### src/rtl/prng_lcg_idx.sv
// LCG index generator: uniform indices in [0, bound) with rejection sampling.
// Ports: clk, rst_b, start cmd, seed, bound, out_* handshake, state, busy, rej_cnt.
module prng_lcg_idx #(
  parameter int          W     = 64,
  parameter logic [63:0] A     = 64'd6364136223846793005,
  parameter logic [63:0] C     = 64'd1442695040888963407,
  parameter int          IDX_W = 15,
  parameter int          CNT_W = 16
) (
  input  logic             clk,
  input  logic             rst_b,
  input  logic [1:0]       start,
  input  logic [W-1:0]     prng_t_dat,
  input  logic [IDX_W-1:0] bound,
  input  logic             out_ready,
  output logic             out_valid,
  output logic [IDX_W-1:0] out_dat,
  output logic [W-1:0]     prng_r_dat,
  output logic             busy,
  output logic [CNT_W-1:0] rej_cnt
);

  localparam logic [W-1:0] AK = W'(A);
  localparam logic [W-1:0] CK = W'(C);
  localparam logic [1:0]   RUN = 2'b01;

  typedef enum logic [1:0] {
    IDLE = 2'd0,
    STEP = 2'd1,
    HOLD = 2'd2
  } st_t;

  st_t              st, st_n;
  logic [W-1:0]     state, state_n;
  logic             vld_n;
  logic [IDX_W-1:0] dat_n;
  logic [CNT_W-1:0] rej_n;
  logic [W-1:0]     nxt;
  logic [IDX_W-1:0] cand;
  logic             acc;

  assign nxt  = AK * state + CK;
  assign cand = nxt[W-1 -: IDX_W];
  // bound of zero encodes the full 2^IDX_W range
  assign acc  = (bound == '0) || (cand < bound);

  always_comb begin
    st_n    = st;
    state_n = state;
    vld_n   = out_valid;
    dat_n   = out_dat;
    rej_n   = rej_cnt;
    if (start[1]) begin
      // seed overrides any state, dropping a pending index
      state_n = prng_t_dat;
      vld_n   = 1'b0;
      rej_n   = '0;
      st_n    = IDLE;
    end else begin
      unique case (st)
        IDLE: begin
          if (start == RUN) st_n = STEP;
        end
        STEP: begin
          if (start != RUN) begin
            st_n = IDLE;
          end else begin
            state_n = nxt;
            if (acc) begin
              dat_n = cand;
              vld_n = 1'b1;
              st_n  = HOLD;
            end else if (rej_cnt != '1) begin
              rej_n = rej_cnt + CNT_W'(1);
            end
          end
        end
        HOLD: begin
          if (out_ready) begin
            vld_n = 1'b0;
            st_n  = (start == RUN) ? STEP : IDLE;
          end
        end
        default: st_n = IDLE;
      endcase
    end
  end

  always_ff @(posedge clk or negedge rst_b) begin
    if (!rst_b) begin
      st        <= IDLE;
      state     <= '0;
      out_valid <= 1'b0;
      out_dat   <= '0;
      rej_cnt   <= '0;
    end else begin
      st        <= st_n;
      state     <= state_n;
      out_valid <= vld_n;
      out_dat   <= dat_n;
      rej_cnt   <= rej_n;
    end
  end

  assign prng_r_dat = state;
  assign busy       = (st != IDLE);

endmodule

### config.mk
export PLATFORM = ihp-sg13g2
export DESIGN_NAME = prng_lcg_idx
export DESIGN_NICKNAME = d
export VERILOG_FILES = /design/src/rtl/prng_lcg_idx.sv
export SDC_FILE = /design/constraint.sdc
export NUM_CORES = 2
export LEC_CHECK = 0
export ABC_AREA = 1
export BUFFER_PORTS_ARGS = -buffer_cell sg13g2_buf_2
export CORE_MARGIN = 18
export CORE_UTILIZATION = 50
export CTS_CLUSTER_DIAMETER = 100
export DETAILED_ROUTE_END_ITERATION = 10
export GPL_TIMING_DRIVEN = 1
export HOLD_SLACK_MARGIN = 0.06
export PLACE_DENSITY = 0.65
export SKIP_CTS_REPAIR_TIMING = 1
export SLEW_MARGIN = 20
export SYNTH_ARGS = -nofsm -noshare
export SYNTH_HDL_FRONTEND = slang
export SYNTH_SLANG_ARGS = --single-unit
### constraint.sdc
create_clock -name clk -period 6 [get_ports clk]
set_input_delay 0.3 -clock clk [delete_from_list [all_inputs] [get_ports clk]]
set_output_delay 0.3 -clock clk [all_outputs]
set_load 0.02 [all_outputs]
==> impl_metrics.ini <==
[sta]
worst_pin_slew_ns = 0.4792
skew_ns = 0.01832
period_share_pct = 105.1
rsz0062_at_grt = true
setup_viol = 35
clock.fmax_ghz = 0.1585
totalNegativeSetupSlack_ns = -8.917
worst_slack_ns = -0.3085
min_period_ns = 6.309
drv_fanout = 1
final_hold_viol_count = 0
slew_viol_final = 0
slew_headroom_pct = 80.89

[route]
dr.pass1.iters = 7
vias_per_cell = 5.765
postRouteWirelength_mm = 235.7
vias = 51480
avgRoutedWirePerCell_um = 26.39
drcViolationCount = 0
dr.first_iter.drc_count = 3770
drtAntennaViolNets = 0

[placement]
place.gp.congestion = 0.5947
place_ws_ns = -0.3108
post-place-cells = 8759
hpwl_mm = 208.2
port_buffers = 180

[global_routing]
grt_max_degree = 17
track_usage_pct = 15.41
grt_pass1_wl_mm = 337.3
grt_pass1_vias = 47330
antenna_found_initial = 2
gr-total-overflow = 0

[cells_and_area]
drive_above_1_share_pct = 10.01
final_cells = 8930
area_growth_pct = 13.83
nets = 9002
layout_common_cells = buf_1 (1527), xnor2_1 (1165), nand2_1 (896), xor2_1 (860), inv_1 (674)
antennaDiodeCount = 0
final_common_cell = buf_1

[clocking]
clk_latency_ns = 0.25
clk_pin_slew_ns = 0.03
cts_max_level = 4
cts_sinks = 98
root_buffer = buf_16
cts_buffers = 17
cts_tree = built
cts.path.max_buffers = 2

[yosys]
synth-seq-cells = 98
syn_avg_cell_area_um2 = 10.87
synth_area_um2 = 80440
synth_nets = 7481
ys_types = 37
ys_warn_count = 1
seq_area_frac_synth_pct = 5.969
ys.flop_type = dfrbpq_1
syn_inst = 7397

[worst_setup_path]
cp-start-kind = register
cp.required_ns = 6.11
reg2reg_depth = 62
worstSetupPathType = reg2reg
r2r_end = out_dat[12]$_DFFE_PN0P_
cp_common_cell = nand2_2
arrival_ns = 6.42
r2r_slack_ns = -0.31
r2r-start = prng_r_dat[23]$_DFFE_PN0P_
endpoint_kind = register
cp_max_fo = 7
max_stage_delay_ns = 0.26
critPathSlowestCell = dfrbpq_1

[floorplanning]
n_tap_cell = 0
core_um2 = 159100
io-pin-count = 181
fp.dieArea_um2 = 191000
fp.dieW_um = 437.1
initial_core_util_pct = 50.56
rows = 105
die_h_um = 437.1

[hold_path]
hp-class = in2reg
holdCritStartpoint = prng_t_dat[56]
holdPathStages = 3
min_to = prng_r_dat[56]$_DFFE_PN0P_

[run]
maxCapViolations = 0

[outcome]
violations = fanout limit, setup timing
status = complete, but fails checks
## cell type report
type,count,area (µm²)
clock inverter,14,76.20
clock buffer,17,771.1
timing repair buffer,1911,15320
sequential,98,4828
inverter,732,4222
fill,9777,67520
multi-input combinational,6158,66340
## through the flow
stage / utilization, % / hold slack [ns] / instance area, µm²
after floorplan: - / 0.3239 / 80440
after global placement: 55.97 / 0.2787 / 89040
after detailed placement: 55.97 / 0.2806 / 89040
after CTS: 56.51 / 0.1352 / 89890
after global routing: 57.56 / 0.1405 / 91560
final: 57.56 / 0.2465 / 91560
## cells in the mapped netlist (135+ instances only)
library cell | n | area share, %
and2_1 | 231 | 2.6
nor2b_1 | 344 | 3.9
inv_1 | 668 | 4.5
nand2b_1 | 135 | 1.5
o21ai_1 | 283 | 3.2
xor2_1 | 860 | 16
a21oi_1 | 545 | 6.1
buf_1 | 162 | 1.5
nand2_1 | 950 | 8.6
a21o_1 | 254 | 4.0
xnor2_1 | 1165 | 21
nand3_1 | 373 | 4.2
nand2_2 | 229 | 3.1
nor2_1 | 581 | 5.2
## critical path: cells and delay by family, from the launching register on
family	cells	cell delay (ns)
buf+inv	7	0.72
xor+xnor	14	2.21
simple gates	34	2.23
compound gates	7	0.74
flops	1	0.26
## registers in the layout (all words and copies together), names as in the netlist
name	count
out_dat	15
out_valid	1
prng_r_dat	64
rej_cnt	16
st	2
## routing by layer
metal   routed length, µm  GRT usage (%)  up-vias
Metal5                404        0.02133        -
Metal4              23910          1.847       41
Metal3              99590          24.22     2350
Metal1                  -              -    26050
Metal2             111800          36.91    23040
## worst max path at each step
stage	from	slack, ns	cells after the start	end
floorplan	prng_r_dat[7]$_DFFE_PN0P_	0.32	92	out_dat[6]$_DFFE_PN0P_
global placement	prng_r_dat[7]$_DFFE_PN0P_	-0.13	78	rej_cnt[4]$_DFFE_PN0P_
detailed placement	prng_r_dat[7]$_DFFE_PN0P_	-0.31	77	rej_cnt[4]$_DFFE_PN0P_
CTS	prng_r_dat[7]$_DFFE_PN0P_	-0.34	80	out_dat[12]$_DFFE_PN0P_
global route	prng_r_dat[13]$_DFFE_PN0P_	-0.81	67	rej_cnt[0]$_DFFE_PN0P_
finish	prng_r_dat[23]$_DFFE_PN0P_	-0.31	62	out_dat[12]$_DFFE_PN0P_
## cell families after synthesis
family | after synthesis | synth area share, %
simple gates | 2965 | 30.83
xor+xnor | 2025 | 36.54
compound gates | 1168 | 14.63
buf+inv | 1141 | 12.03
flops | 98 | 5.969
Power is not shown: default switching activity piles up to over one toggle a cycle in this logic, so the estimate is an artifact.
